## src/rtl/param_pkg.sv

```systemverilog
// param_pkg: shared constants, types and helpers for the parameter loader
package param_pkg;
  localparam int PARSIZE = 16;
  localparam int WORD_W = 9 * PARSIZE;
  localparam int WIDE_BYTES = WORD_W / 8;
  localparam int NARROW_BYTES = PARSIZE / 8;
  localparam int CONV_W_DEPTH = 2576;
  localparam int CONV_B_DEPTH = 112;
  localparam int DENSE_W_DEPTH = 33792;
  localparam int DENSE_B_DEPTH = 192;
  localparam logic [15:0] CONV1_BASE = 16'd0;
  localparam logic [15:0] CONV2_BASE = 16'd16;
  localparam logic [15:0] CONV3_BASE = 16'd528;
  localparam logic [15:0] DENSE2_BASE = 16'd0;
  localparam logic [15:0] DENSE1_BASE = 16'd24576;
  localparam logic [1:0] ERR_NONE = 2'd0;
  localparam logic [1:0] ERR_REGION = 2'd1;
  localparam logic [1:0] ERR_RANGE = 2'd2;
  typedef enum logic [1:0] {REG_CONV_W = 2'd0, REG_CONV_B = 2'd1, REG_DENSE_W = 2'd2, REG_DENSE_B = 2'd3} region_t;
  typedef enum logic [2:0] {IDLE, ST_LO, ST_HI, CN_LO, CN_HI, DATA, WRITE} state_t;
  function automatic logic [16:0] depth_of(region_t r);
    return r == REG_CONV_W ? 17'(CONV_W_DEPTH) :
           r == REG_CONV_B ? 17'(CONV_B_DEPTH) :
           r == REG_DENSE_W ? 17'(DENSE_W_DEPTH) : 17'(DENSE_B_DEPTH);
  endfunction
endpackage

```

## src/rtl/param_loader_if.sv

```systemverilog
// param_loader_if: byte stream in and memory write port out of the parameter loader
interface param_loader_if;
  import param_pkg::*;
  logic [7:0] in_data;
  logic in_valid;
  logic in_ready;
  logic [3:0] wr_en;
  logic [15:0] wr_addr;
  logic [WORD_W-1:0] wr_data;
  modport master (output in_data, in_valid, input in_ready, wr_en, wr_addr, wr_data);
  modport slave (input in_data, in_valid, output in_ready, wr_en, wr_addr, wr_data);
endinterface

```

## src/rtl/param_word_asm.sv

```systemverilog
// param_word_asm: little-endian byte-to-word assembler for 2- or 18-byte words
module param_word_asm
  import param_pkg::*;
(
  input  logic              clk,
  input  logic              rst,
  input  logic              clr,
  input  logic              wide,
  input  logic              fire,
  input  logic [7:0]        din,
  output logic [WORD_W-1:0] word,
  output logic              word_ready
);
  logic [WORD_W-1:0] sreg;
  logic [4:0] cnt;
  assign word_ready = fire && cnt == (wide ? 5'(WIDE_BYTES - 1) : 5'(NARROW_BYTES - 1));
  always_comb begin
    word = sreg;
    word[{cnt, 3'b000} +: 8] = din;
  end
  always_ff @(posedge clk) begin
    if (rst || clr || word_ready) begin
      sreg <= '0;
      cnt <= '0;
    end else if (fire) begin
      sreg[{cnt, 3'b000} +: 8] <= din;
      cnt <= cnt + 5'd1;
    end
  end
endmodule

```

## src/rtl/param_loader.sv

```systemverilog
// param_loader: frames a byte stream into load packets and writes the parameter memories
module param_loader
  import param_pkg::*;
(
  input  logic                clk,
  input  logic                rst,
  param_loader_if.slave       bus,
  output logic                busy,
  output logic                done,
  output logic                err,
  output logic [1:0]          err_code
);
  state_t state, state_n;
  region_t region;
  logic [15:0] start, addr, remain, count_in;
  logic [7:0] cnt_lo;
  logic fire, wr_go, ovf, bad_region;
  logic [WORD_W-1:0] word;
  assign bus.in_ready = state != WRITE;
  assign fire = bus.in_valid && bus.in_ready;
  assign count_in = {bus.in_data, cnt_lo};
  assign ovf = {1'b0, start} + {1'b0, count_in} > depth_of(region);
  assign bad_region = bus.in_data > 8'd3;
  assign busy = state != IDLE || done || err;
  param_word_asm u_asm (
    .clk       (clk),
    .rst       (rst),
    .clr       (state == IDLE),
    .wide      (region == REG_CONV_W),
    .fire      (fire && state == DATA),
    .din       (bus.in_data),
    .word      (word),
    .word_ready(wr_go)
  );
  always_ff @(posedge clk) state <= rst ? IDLE : state_n;
  always_comb begin
    state_n = state;
    case (state)
      IDLE:  state_n = fire && !bad_region ? ST_LO : IDLE;
      ST_LO: state_n = fire ? ST_HI : ST_LO;
      ST_HI: state_n = fire ? CN_LO : ST_HI;
      CN_LO: state_n = fire ? CN_HI : CN_LO;
      CN_HI: state_n = !fire ? CN_HI : (ovf || count_in == 16'd0) ? IDLE : DATA;
      DATA:  state_n = wr_go ? WRITE : DATA;
      WRITE: state_n = remain == 16'd1 ? IDLE : DATA;
      default: state_n = IDLE;
    endcase
  end
  always_ff @(posedge clk) begin
    if (rst) begin
      region <= REG_CONV_W;
      start <= '0;
      cnt_lo <= '0;
      addr <= '0;
      remain <= '0;
      done <= 1'b0;
      err <= 1'b0;
      err_code <= ERR_NONE;
      bus.wr_en <= '0;
      bus.wr_addr <= '0;
      bus.wr_data <= '0;
    end else begin
      done <= (state == WRITE && remain == 16'd1) || (state == CN_HI && fire && !ovf && count_in == 16'd0);
      err <= fire && ((state == IDLE && bad_region) || (state == CN_HI && ovf));
      if (fire && state == IDLE && bad_region) err_code <= ERR_REGION;
      else if (fire && state == CN_HI && ovf) err_code <= ERR_RANGE;
      bus.wr_en <= wr_go ? 4'd1 << region : 4'd0;
      if (wr_go) begin
        bus.wr_addr <= addr;
        bus.wr_data <= word;
      end
      if (fire && state == IDLE) region <= region_t'(bus.in_data[1:0]);
      if (fire && state == ST_LO) start[7:0] <= bus.in_data;
      if (fire && state == ST_HI) start[15:8] <= bus.in_data;
      if (fire && state == CN_LO) cnt_lo <= bus.in_data;
      if (fire && state == CN_HI) begin
        addr <= start;
        remain <= count_in;
      end
      if (state == WRITE) begin
        addr <= addr + 16'd1;
        remain <= remain - 16'd1;
      end
    end
  end
endmodule
```

## src/flat_wrapper.sv

```systemverilog
// flat-port wrapper written by rule: the top's interface ports become plain ports
module param_loader_flat import param_pkg::*;
  (clk, rst, busy, done, err, err_code, bus_in_data, bus_in_valid, bus_in_ready, bus_wr_en, bus_wr_addr, bus_wr_data);
  param_loader_if bus_i ();
  input  logic clk;
  input  logic rst;
  output logic busy;
  output logic done;
  output logic err;
  output logic [1:0] err_code;
  input wire logic [$bits(bus_i.in_data)-1:0] bus_in_data;
  input wire logic [$bits(bus_i.in_valid)-1:0] bus_in_valid;
  output wire logic [$bits(bus_i.in_ready)-1:0] bus_in_ready;
  output wire logic [$bits(bus_i.wr_en)-1:0] bus_wr_en;
  output wire logic [$bits(bus_i.wr_addr)-1:0] bus_wr_addr;
  output wire logic [$bits(bus_i.wr_data)-1:0] bus_wr_data;
  assign bus_i.in_data = bus_in_data;
  assign bus_i.in_valid = bus_in_valid;
  assign bus_in_ready = bus_i.in_ready;
  assign bus_wr_en = bus_i.wr_en;
  assign bus_wr_addr = bus_i.wr_addr;
  assign bus_wr_data = bus_i.wr_data;
  param_loader u_core (.clk(clk), .rst(rst), .bus(bus_i), .busy(busy), .done(done), .err(err), .err_code(err_code));
endmodule
```

## config.mk

```make
export PLATFORM = asap7
export DESIGN_NAME = param_loader_flat
export DESIGN_NICKNAME = d
export VERILOG_FILES = /design/src/rtl/param_pkg.sv /design/src/rtl/param_loader_if.sv /design/src/rtl/param_word_asm.sv /design/src/rtl/param_loader.sv /design/src/flat_wrapper.sv
export SDC_FILE = /design/constraint.sdc
export NUM_CORES = 1
export LEC_CHECK = 0
export BUFFER_PORTS_ARGS = -buffer_cell BUFx4_ASAP7_75t_R
export CORE_ASPECT_RATIO = 0.5
export CORE_MARGIN = 1
export CORE_UTILIZATION = 55
export CORNER = WC
export DETAILED_ROUTE_END_ITERATION = 10
export PLACE_DENSITY = 0.84
export SLEW_MARGIN = 20
export SYNTH_ARGS = -nofsm -noshare
export SYNTH_HDL_FRONTEND = slang
export SYNTH_SLANG_ARGS = --single-unit
```

## constraint.sdc

```tcl
# times in ps, capacitances in fF
create_clock -name clk -period 689 [get_ports clk]
set_input_delay 68.9 -clock clk [delete_from_list [all_inputs] [get_ports clk]]
set_output_delay 68.9 -clock clk [all_outputs]
set_load 5 [all_outputs]
```

* Word level (Yosys, flattened, before mapping)
Index checks and enable logic that the tools add are counted.
** Storage, ports and cells
- Word-level logic and storage cells :: 92
- Output and inout bits :: 170
- Register bits :: 378
** Cells by class
- Eq/ne operators :: 11
- Reduce and logical (&&, ||, !) cells :: 34
- Shift-type cells :: 3
- $lt $le $gt $ge :: 2
- Multiplexer cells :: 20
- Add/sub/neg operators :: 5
- Bitwise gates (word level) :: 1
** Operators with widths (number)
- 144-bit bitwise mux :: 1
- 8-bit by 10-bit variable shift with 144-bit output, first input constant :: 1
- 8-bit by 10-bit indexed part select with 144-bit output :: 1
- 16-bit two-way mux :: 5
- 17-bit two-way mux :: 2
- 3-bit one-hot mux with 7 select lines :: 1
- 16-bit by 16-bit adder with 17-bit output :: 1
- 17-bit > comparator :: 1
- 1-bit logical AND :: 17
- 16-bit by 1-bit adder with 16-bit output, second input constant :: 1
- 16-bit by 1-bit equality test with 1-bit output, second input constant :: 1
- 16-bit zero test :: 1
- 16-bit by 1-bit subtractor with 16-bit output, second input constant :: 1
- 3-bit two-way mux :: 4
- 8-bit negation with 10-bit output :: 1
- 3-bit equality test, second input constant :: 3
- 8-bit by 2-bit > comparator with 1-bit output, second input constant :: 1
- 1-bit logical OR :: 7
- 3-bit by 2-bit equality test with 1-bit output, second input constant :: 2
- 5-bit by 1-bit adder with 5-bit output, second input constant :: 1
- 5-bit equality test :: 1
- 5-bit two-way mux :: 1
- 1-bit two-way mux :: 4
- 2-bit two-way mux :: 2
- 12 further kinds :: 15

* Longest topological paths before layout
Gate-level depths: netlist of run 1.
- Word-level depth :: 9
- Depth in mapped cells :: 14
- Gate-level depth less buffers :: 11

* Cells and area by module
Synthesis of run 1 repeated with hierarchy kept, for this count alone.
** Unflattened totals
- Cell total of the unflattened synthesis :: 2554
- Area total of the unflattened synthesis :: 306.632 µm²
** By module, submodules not included
- param_loader :: times used 1, sequential area each 66.776 µm², area each 179.013 µm², cells each 1485
- param_word_asm :: times used 1, sequential area each 43.448 µm², area each 127.619 µm², cells each 1069

* Least setup slack after synthesis of run 1
Ideal clock, no wire load.
- Path kind :: reg2reg
- From :: register u_core.start[10]
- To :: register u_core.state[0]
- Setup slack :: -5.8 ps
- Library setup time :: 26.8 ps
- Data arrival time :: 668.0 ps
- Stages on the path, launching flop included :: 13
- Data required time :: 662.2 ps
- Path buffers :: 2
- Path through :: DFFHQNx1 > XNOR2x1 > BUFx6f > AND4x1 > OA211x2 > OR3x1 > OA211x2 > OR5x1 > OA21x2 > OAI21x1 > AO21x1 > OA211x2 > BUFx6f
** Between the ends
- Word-level cells in the longest chain between the ends :: 6
** Ends and longest elaborated chain
- from (decl) :: line param_loader.sv:15 : logic [15:0] start, addr, remain, count_in;
- from (signal assigned) :: line param_loader.sv:74 : if (fire && state == ST_HI) start[15:8] <= bus.in_data;
- 16-bit by 16-bit adder with 17-bit output :: line param_loader.sv:22 : assign ovf = {1'b0, start} + {1'b0, count_in} > depth_of(region);
- 17-bit > comparator :: line param_loader.sv:22
- 1-bit logical OR :: line param_loader.sv:43 : CN_HI: state_n = !fire ? CN_HI : (ovf || count_in == 16'd0) ? IDLE : DATA;
- 3-bit two-way mux (2 in a row) :: line param_loader.sv:43
- 3-bit one-hot mux with 7 select lines :: line param_loader.sv:38 : case (state)
- to (signal assigned) :: line param_loader.sv:35 : always_ff @(posedge clk) state <= rst ? IDLE : state_n;
- to (decl) :: line param_loader.sv:13 : state_t state, state_n;
No other way between the ends.
A chain may end at the register's enable or synchronous reset.

* Worst setup path in the final report of run 1
- From :: register u_core.start[9]
- To :: register u_core.state[2]
The elaborated chain is that of the path after synthesis.

==> reports/qor.txt, run 1 <==
Result of the run = complete, no violations
TritonCTS buffer count = 20
Synth warn = 1
WP data arrival = 794 ps
CTS tree = done
Commonest cells after routing, fill and taps aside = DFFHQNx1, NAND2x1, OA211x2
Synth top area cells = DFFHQNx1, OA211x2, BUFx2
VDD IR max = 2.10 mV
Area Overhead vs Synth = 4.25%
Most used DFF post-synth = DFFHQNx1
Area share of fa/ha/maj cells after synthesis = 0.00228
Final Hold Viols = 0
Final setup violating endpoints = 0
PwrDens = 3050 mW/mm²
DR vias = 19419
Initial DRC Count = 648
M3 wire length = 3050 µm
Syn nets = 2309
Xor/xnor share of the synthesized area = 0.0196
Final Critical Period = 686 ps
Yosys cell types = 41
Die height = 18.2 µm
Final Max Slew Viols = 0
GRT overflow = 0
Netlist Area Pre-Place = 288 µm²
Cell count after synthesis = 2298
N_diodes = 0
Peak Freq = 1460 MHz
Die ar. = 625 µm²
Largest net degree at the start of global routing = 128
GPL Wtd Cong = 0.565
Row count = 59
Clock sink count = 378
Detailed Routing Iterations Pass 1 = 4
Final Non-Filler Cells = 2396
Core area = 514 µm²
# DRC = 0
Crit start category = flip-flop
Reg-to-reg critical path startpoint = u_core.start[9]
Detailed placement HPWL = 3930 µm
WL per Instance = 2.39 µm
RSZ-0062 raised after global routing = true
Sequential Area = 110 µm²
Wl on M2 = 1980 µm
Clock Latency Late Sink = 132 ps
Final cycle utilization of the critical path = 0.996
Final core occ = 0.584
Hold_ws = 6.70 ps
Share of synthesized flip-flops with an asynchronous set or reset = 0
Worst slew pin tran = 252 ps
Crit path max fanout = 5
Critical path origin = u_core.start[9]
WS Path Type = flip-flop to flip-flop
CTS root buffer = BUFx8
Vias in the first global route = 17352
Mean Syn Cell Area = 0.125 µm²
Skew final = 13.3 ps
Antenna Nets Post-Route = 0
Max Cap Viol = 0
Num ports = 181
First-pass GRT wire length = 8880 µm
Post-synthesis simple-gate area fraction = 0.191
Compound-Gate Fraction of Synth Area = 0.271
R2r setup slk = 3 ps
Reg clk slew, reported paths = 26 ps
Starting Density = 0.560
Top cell type's share of synthesized area = 0.383
DRT Wirelength = 5720 µm
Slew Limit Headroom = 0.212
Largest family of logic cells by synthesized area = compound AO/OA/AOI/OAI gates
M4 WL = 502 µm
Hold Path Class = primary input to flip-flop
Vias/cell = 8.10
Cts hold-fix bufs = 0
Area of the multi-input gates = 139 µm²
Die W = 34.4 µm
FF+latch count, synth = 378
Setup slack after placement = -6.10 ps
Gr usage total = 0.107
Register area share after synthesis = 0.383
FILL cells = 2416
Nets = 2245
Crit end category = flip-flop
Data required, critical path = 797 ps
Setup slack after layout = 3.03 ps
Share of cells above drive strength 1 = 0.355
Leakage Power = 4660 nW
Placed cell count = 2348
Worst hold start = rst
Maximum clock path buffer count = 3
H-Tree Depth = 1
Number of port buffers = 180
Most common cell after layout, fill and taps aside = DFFHQNx1
Area leader, netlist = DFFHQNx1
[synthesized netlist by cell type (22+ instances only)]
master / instances
AND2x2: 63
AND3x1: 40
AND4x1: 25
AO21x1: 137
AOI211x1: 22
AOI21x1: 24
BUFx2: 370
DFFHQNx1: 378
INVx1: 225
NAND2x1: 302
NOR2x1: 94
OA211x2: 242
OA21x2: 66
OAI22x1: 106
OR2x2: 31
OR3x1: 31
XNOR2x2: 24
[worst paths after layout]
path	endpoint	depth (start not counted)
setup / recovery	u_core.state[2]	11
setup reg to reg	u_core.state[2]	11
hold reg to reg	u_core.bus.wr_data[34]	1
hold / removal	u_core.bus.wr_data[6]	2
[stage by stage]
stage / cell area (µm²) / power [mW] / setup TNS, ps
floorplan: 288 / 0.562 / 0
global placement: 290 / 0.566 / 0
detailed placement: 290 / 0.566 / -6.10
CTS: 299 / 0.915 / -0.197
global route: 300 / 0.929 / -28.0
finish: 300 / 0.915 / 0
[report_power, final]
part / switching, mW / internal, mW
Sequential: 0.000718 / 0.512
Clock: 0.184 / 0.182
Combinational: 0.0217 / 0.00992
[state kept, by name, indices dropped and copies added (netlist names), 2 cells and up]
signal              count
u_core.u_asm.sreg     144
u_core.remain          16
u_core.region           2
u_core.err_code         2
u_core.u_asm.cnt        5
u_core.state            3
u_core.addr            16
u_core.start           16
u_core.cnt_lo           8
u_core.bus.wr_addr     16
u_core.bus.wr_en        4
u_core.bus.wr_data    144
[layer usage]
metal / up-vias / track usage / share of wire
M1: 7451 / - / -
M2: 10532 / 0.239 / 0.35
M3: 1195 / 0.242 / 0.53
M4: 239 / 0.0152 / 0.088
M5: 2 / 0.0183 / 0.033
M6: 0 / 0 / 0
M7: - / 0 / 0
[logic make-up after synthesis]
group                      Yosys count
AOI/OAI and AO/OA                  655
and+or+nand+nor                    615
buffers and inverters              610
DFF                                378
xor gates and xnor gates            35
adders and majority gates            5
[layout make-up]
type,count,area share
multi-input cells,1310,0.464
clock buffers,26,0.0240
repair buffers,299,0.0924
well taps,148,0.0144
flip-flops and latches,378,0.367
clock inverters,10,0.00583
inverters,225,0.0328
[what timing repair did]
| item | 4_1_cts | 5_1_grt |
|---|---|---|
| gates resized for setup | 0 | 6 |
| endpoints found under the setup margin | 2 | 6 |
| setup buffers | 2 | 10 |
| pin swaps | 3 | 20 |
[critical path: stages (launching register included)]
cell and delay [ps]:
DFFHQNx1 103, XNOR2x1 58, AND4x2 75, NAND2x1 22, AO21x1 32, OA211x2 51, OA211x2 57, OR5x1 85
OA21x2 43, OAI21x1 36, AO221x1 56, AND3x2 41
No activity file was read; power rests on OpenSTA's default activity.
==> run 2, diff against run 1 <==
--- a/config.mk
+++ b/config.mk
@@ -8,10 +8,11 @@
 export BUFFER_PORTS_ARGS = -buffer_cell BUFx4_ASAP7_75t_R
 export CORE_ASPECT_RATIO = 0.5
 export CORE_MARGIN = 1
-export CORE_UTILIZATION = 55
+export CORE_UTILIZATION = 40
 export CORNER = WC
 export DETAILED_ROUTE_END_ITERATION = 10
-export PLACE_DENSITY = 0.84
+export HOLD_SLACK_MARGIN = 3.0
+export PLACE_DENSITY = 0.66
 export SLEW_MARGIN = 20
 export SYNTH_ARGS = -nofsm -noshare
 export SYNTH_HDL_FRONTEND = slang
==> run 2 against run 1 <==
The flow now finishes with violations (negative setup slack). Utilization decreased by 16 points. Clock-buffer cell count increased by 5. First-iteration DRC count decreased by 18%. Critical path depth unchanged. Sequential power about the same. Flip-flop and latch count unchanged. Register-to-register slack got worse by 7 ps. Largest power group unchanged. Clock skew increased by 1.1 ps. Routed wire length increased by 4.9%.
==> reports/qor.txt, run 2 (synthesis gave the netlist of run 1 again) <==
Detailed placement HPWL = 4190 µm (was 3930 µm)
Result of the run = finished with violations (was complete, no violations)
Nets = 2255 (was 2245)
N_diodes = 0 (unchanged)
DRT Wirelength = 6000 µm (was 5720 µm)
CTS root buffer = BUFx8 (unchanged)
Crit path max fanout = 7 (was 5)
Num ports = 181 (unchanged)
Area of the multi-input gates = 139 µm² (unchanged)
Register share of total power = 0.563 (was 0.561)
Starting Density = 0.408 (was 0.560)
FILL cells = 3423 (was 2416)
Worst slew pin tran = 236 ps (was 252 ps)
Crit-path cells = XNOR2x2 > OR5x1 > AO211x2 > AND3x1 > OR4x1 > AO21x1 > OR5x1 > OA21x2 > OAI21x1 > AO221x1 > AND3x2 (was XNOR2x1 > AND4x2 > NAND2x1 > AO21x1 > OA211x2 > OA211x2 > OR5x1 > OA21x2 > OAI21x1 > AO221x1 > AND3x2)
Final Max Slew Viols = 0 (unchanged)
Crit end category = flip-flop (unchanged)
Initial DRC Count = 532 (was 648)
CTS tree = done (unchanged)
Row count = 69 (was 59)
Max Cap Viol = 0 (unchanged)
# DRC = 0 (unchanged)
GRT overflow = 0 (unchanged)
Hold Path Class = primary input to flip-flop (unchanged)
PwrDens = 3030 mW/mm² (was 3050 mW/mm²)
Die W = 40.0 µm (was 34.4 µm)
Crit start category = flip-flop (unchanged)
WP data arrival = 803 ps (was 794 ps)
Data required, critical path = 799 ps (was 797 ps)
DR vias = 19262 (was 19419)
Area Overhead vs Synth = 4.75% (was 4.25%)
Antenna Nets Post-Route = 0 (unchanged)
Sequential Area = 110 µm² (unchanged)
Detailed Routing Iterations Pass 1 = 4 (unchanged)
Placed cell count = 2385 (was 2348)
Peak Freq = 1440 MHz (was 1460 MHz)
WL per Instance = 2.47 µm (was 2.39 µm)
Final Critical Period = 693 ps (was 686 ps)
WS Path Type = flip-flop to flip-flop (unchanged)
Final Hold Viols = 0 (unchanged)
Final Cell Area = 302 µm² (was 300 µm²)
DP Area = 292 µm² (was 290 µm²)
Net switching fraction of the power = 0.222 (was 0.226)
Psw = 0.203 mW (was 0.207 mW)
RSZ-0062 raised after global routing = true (unchanged)
Slew Limit Headroom = 0.263 (was 0.212)
Setup slack after layout = -4.29 ps (was 3.03 ps)
Most common cell after layout, fill and taps aside = DFFHQNx1 (unchanged)
Final setup violating endpoints = 1 (was 0)
Die height = 21.0 µm (was 18.2 µm)
Maximum clock path buffer count = 3 (unchanged)
Die ar. = 838 µm² (was 625 µm²)
TritonCTS buffer count = 21 (was 20)
Violated checks = negative setup slack
CP peak stage delay = 116 ps (was 103 ps)
Reg clk slew, reported paths = 25 ps (was 26 ps)
Core area = 706 µm² (was 514 µm²)
VDD IR max = 1.51 mV (was 2.10 mV)
Clock sink count = 378 (unchanged)
Hold_ws = 8.59 ps (was 6.70 ps)
First-pass GRT wire length = 9170 µm (was 8880 µm)
Setup tns final = -4.29 ps (was 0 ps)
Skew final = 14.4 ps (was 13.3 ps)
Commonest cells after routing, fill and taps aside = DFFHQNx1, NAND2x1, OA211x2 (unchanged)
Clock Latency Late Sink = 134 ps (was 132 ps)
Cell at the slowest stage of the critical path = DFFHQNx1 (unchanged)
Comb power frac = 0.040 (was 0.038)
Final Non-Filler Cells = 2432 (was 2396)
Number of port buffers = 180 (unchanged)
Biggest regs = u_core.bus.wr_data (144), u_core.u_asm.sreg (144) (unchanged)
Vias/cell = 7.92 (was 8.10)
Pint = 0.706 mW (was 0.704 mW)
Gr usage total = 0.0830 (was 0.107)
Vias in the first global route = 17223 (was 17352)
Critical path's most frequent cell = OR5x1 (was OA211x2)
GPL Wtd Cong = 0.579 (was 0.565)
Leakage Power = 4680 nW (was 4660 nW)
Share of cells above drive strength 1 = 0.359 (was 0.355)
Largest net degree at the start of global routing = 82 (was 128)
Clk pwr share = 0.397 (was 0.401)
H-Tree Depth = 1 (unchanged)
Overall power = 0.914 mW (was 0.915 mW)
Final cycle utilization of the critical path = 1.01 (was 0.996)
-- run 2: changes by cell type in the layout (fill, tap and decap cells not counted), moves of 2 or more --
cell / previous run / this run
BUFx2: 96 / 109
BUFx6f: 4 / 6
INVx5: 3 / 1
BUFx4f: 1 / 5
BUFx3: 16 / 9
-- run 2: through the flow --
stage | utilization | setup WS, ps
after global routing | 0.427 | -23.5
after detailed placement | 0.414 | -4.45
final | 0.427 | -4.29
after floorplan | - | 0.133
after CTS | 0.427 | 0.624
after global placement | 0.413 | -2.02
-- run 2: worst paths after layout --
kind,slack (ps),end,cells after the start,from
hold reg to reg,77,u_core.bus.wr_data[11],1,u_core.bus.wr_data[11]
setup / recovery,-4,u_core.state[2],11,u_core.cnt_lo[7]
hold / removal,9,u_core.remain[10],3,bus_in_data[2]
setup reg to reg,-4,u_core.state[2],11,u_core.cnt_lo[7]
-- run 2: area by class of cell --
| type | count | area share |
|---|---|---|
| repair buffers | 308 | 0.0959 |
| multi-input cells | 1310 | 0.461 |
| flip-flops and latches | 378 | 0.365 |
| inverters | 225 | 0.0327 |
| clock inverters | 7 | 0.00309 |
| clock buffers | 31 | 0.0250 |
| well taps | 173 | 0.0167 |
-- run 2: power groups by stage --
stage	Combinational (mW)	Clock [mW]	Sequential, mW
2_1_floorplan	0.0303	0	0.531
3_3_place_gp	0.0355	0	0.532
3_5_place_dp	0.0356	0	0.532
4_1_cts	0.0358	0.368	0.514
5_1_grt	0.0380	0.383	0.513
6_report	0.0366	0.363	0.514
-- run 2: critical path: cells and delay by family, from the launching register on --
kind            cells  cell delay (ps)
simple gates        5              276
xor+xnor            1               72
compound gates      5              204
flops               1              116
-- run 2: what timing repair did --
action	CTS	global route
hold buffers	1	0
pin swaps	1	8
endpoints found under the setup margin	2	4
gates resized for setup	0	1
setup buffers	7	0
endpoints found under the hold margin	1	0
-- run 2: metal layers --
| metal | GRT usage | vias to the layer above | routed length [µm] |
|---|---|---|---|
| M2 | 0.191 | 10620 | 2320 |
| M4 | 0.0134 | 245 | 409 |
| M7 | 0 | - | 0 |
| M5 | 0.0157 | 0 | 217 |
| M6 | 0 | 0 | 0 |
| M1 | - | 7471 | - |
| M3 | 0.180 | 926 | 3060 |
==> run 3, diff against run 2 <==
--- a/config.mk
+++ b/config.mk
@@ -10,6 +10,7 @@
 export CORE_MARGIN = 1
 export CORE_UTILIZATION = 40
 export CORNER = WC
+export CTS_BUF_LIST = BUFx4_ASAP7_75t_R BUFx8_ASAP7_75t_R BUFx16f_ASAP7_75t_R
 export DETAILED_ROUTE_END_ITERATION = 10
 export HOLD_SLACK_MARGIN = 3.0
 export PLACE_DENSITY = 0.66
==> run 3 against run 2 <==
The run still ends with negative setup slack unresolved. Clock power decreased by 1%. Utilization about the same. First-iteration DRC count increased by 12%. Final area about the same. Largest cell class unchanged.
==> reports/qor.txt, run 3 (synthesis gave the netlist of run 1 again) <==
Result of the run = finished with violations (unchanged)
Violated checks = negative setup slack (unchanged)
Final Max Slew Viols = 0 (unchanged)
Antenna Nets Post-Route = 0 (unchanged)
Clock Latency Late Sink = 134 ps (about the same)
Detailed placement HPWL = 4190 µm (unchanged)
Peak Freq = 1440 MHz (about the same)
Placed cell count = 2385 (unchanged)
CTS root buffer = BUFx8 (unchanged)
Number of port buffers = 180 (unchanged)
Area Overhead vs Synth = 4.77% (was 4.75%)
GPL Wtd Cong = 0.579 (unchanged)
Worst slew pin tran = 234 ps (was 236 ps)
Max Cap Viol = 0 (unchanged)
Crit start category = flip-flop (unchanged)
Share of cells above drive strength 1 = 0.359 (about the same)
Gr usage total = 0.0830 (about the same)
RSZ-0062 raised after global routing = true (unchanged)
Critical path origin = u_core.start[3] (was u_core.cnt_lo[7])
CP peak stage delay = 104 ps (was 116 ps)
Most common cell after layout, fill and taps aside = DFFHQNx1 (unchanged)
Final Cell Area = 302 µm² (about the same)
Hold_ws = 10.6 ps (was 8.59 ps)
WL per Instance = 2.47 µm (about the same)
Data required, critical path = 798 ps (was 799 ps)
Skew final = 14.6 ps (was 14.4 ps)
Worst hold start = bus_in_data[2] (unchanged)
N_diodes = 0 (unchanged)
DR vias = 19272 (was 19262)
Final core occ = 0.427 (about the same)
CTS tree = done (unchanged)
Final Non-Filler Cells = 2433 (was 2432)
Die ar. = 838 µm² (unchanged)
Final Critical Period = 695 ps (was 693 ps)
Leakage Power = 4680 nW (about the same)
Crit end category = flip-flop (unchanged)
Reg-to-reg critical path startpoint = u_core.start[3] (was u_core.cnt_lo[7])
Biggest regs = u_core.bus.wr_data (144), u_core.u_asm.sreg (144) (unchanged)
Final cycle utilization of the critical path = 1.01 (about the same)
Num ports = 181 (unchanged)
Crit-path cells = XNOR2x2 > OR4x1 > AO211x2 > AND3x1 > OR4x1 > AO21x1 > OR5x1 > OA21x2 > OAI21x1 > AO221x1 > AND3x2 (was XNOR2x2 > OR5x1 > AO211x2 > AND3x1 > OR4x1 > AO21x1 > OR5x1 > OA21x2 > OAI21x1 > AO221x1 > AND3x2)
Final Hold Viols = 0 (unchanged)
Row count = 69 (unchanged)
Core area = 706 µm² (unchanged)
PwrDens = 3010 mW/mm² (was 3030 mW/mm²)
Vias/cell = 7.92 (about the same)
Commonest cells after routing, fill and taps aside = DFFHQNx1, NAND2x1, OA211x2 (unchanged)
First-pass GRT wire length = 9170 µm (about the same)
Largest net degree at the start of global routing = 82 (unchanged)
WS Path Type = flip-flop to flip-flop (unchanged)
H-Tree Depth = 1 (unchanged)
Slew Limit Headroom = 0.270 (was 0.263)
Die height = 21.0 µm (unchanged)
# DRC = 0 (unchanged)
DRT Wirelength = 6010 µm (was 6000 µm)
Hold Path Class = primary input to flip-flop (unchanged)
Setup slack after layout = -5.52 ps (was -4.29 ps)
TritonCTS buffer count = 21 (unchanged)
Critical path's most frequent cell = OR4x1 (was OR5x1)
Starting Density = 0.408 (unchanged)
GRT overflow = 0 (unchanged)
Crit path max fanout = 5 (was 7)
Maximum clock path buffer count = 3 (unchanged)
Clock sink count = 378 (unchanged)
Die W = 40.0 µm (unchanged)
Nets = 2256 (was 2255)
Reg clk slew, reported paths = 24 ps (was 25 ps)
Initial DRC Count = 598 (was 532)
WP data arrival = 804 ps (was 803 ps)
Vias in the first global route = 17215 (was 17223)
Final setup violating endpoints = 1 (unchanged)
Detailed Routing Iterations Pass 1 = 4 (unchanged)
DP Area = 292 µm² (unchanged)
Cell at the slowest stage of the critical path = DFFHQNx1 (unchanged)
VDD IR max = 1.51 mV (about the same)
==> run 3: changes by cell type in the layout (fill, tap and decap cells not counted) <==
cell / previous run / this run
BUFx10: 3 / 0
BUFx16f: 18 / 20
BUFx4: 180 / 184
BUFx4f: 5 / 2
BUFx8: 3 / 6
BUFx24: 1 / 0
BUFx2: 109 / 105
INVx2: 1 / 4
==> run 3: final timing paths <==
path | cells past startpoint | endpoint | slack, ps
worst min-delay path | 3 | u_core.remain[10] | 11
worst max-delay path | 11 | u_core.state[2] | -6
worst max register to register | 11 | u_core.state[2] | -6
worst min register to register | 1 | u_core.bus.wr_data[120] | 76
==> run 3: worst max-delay path, delay by kind of cell, from the launching register on <==
kind / cells / cell delay [ps]
XOR/XNOR: 1 / 70
flip-flops: 1 / 104
AO/OA/AOI/OAI: 5 / 207
AND/OR/NAND/NOR: 5 / 287
==> run 3: routing by layer <==
metal,part of all wire,global-route usage,wire [µm],vias to the layer above
M1,-,-,-,7473
M2,0.39,0.191,2320,10664
M3,0.51,0.180,3070,899
M4,0.068,0.0130,409,236
M5,0.035,0.0162,213,0
M6,0,0,0,0
M7,0,0,0,-
==> run 3: report_power, final <==
group / switching (mW) / total (mW) / internal, mW / leakage, nW
clock network: 0.180 / 0.359 / 0.178 / 169
logic: 0.0222 / 0.0369 / 0.0111 / 3570
registers: 0.000686 / 0.514 / 0.512 / 946
total: 0.203 / 0.909 / 0.701 / 4680
==> run 3: per-stage QoR <==
step                worst slack, ps  total power [mW]  TNS [ps]
finish                        -5.52             0.909     -5.52
global route                  -23.5             0.930     -64.0
CTS                           0.612             0.913         0
detailed placement            -4.45             0.567     -5.96
global placement              -2.02             0.567     -2.02
floorplan                     0.133             0.562         0
==> run 3: final cells by class <==
cell class	instances	area [µm²]
clock buffer	28	7.23
clock inverter	10	1.11
fill	3424	404
inverter	225	9.86
multi-input combinational	1310	139
sequential	378	110
tap	173	5.04
timing repair buffer	309	29.1
==> run 3: what timing repair did <==
item / in CTS / in global routing
pin swaps: 1 / 8
gates cloned: 0 / 0
gates resized for setup: 0 / 1
setup endpoints to repair: 2 / 4
setup buffers: 7 / 0
hold endpoints to repair: 1 / 0
hold buffers: 1 / 0
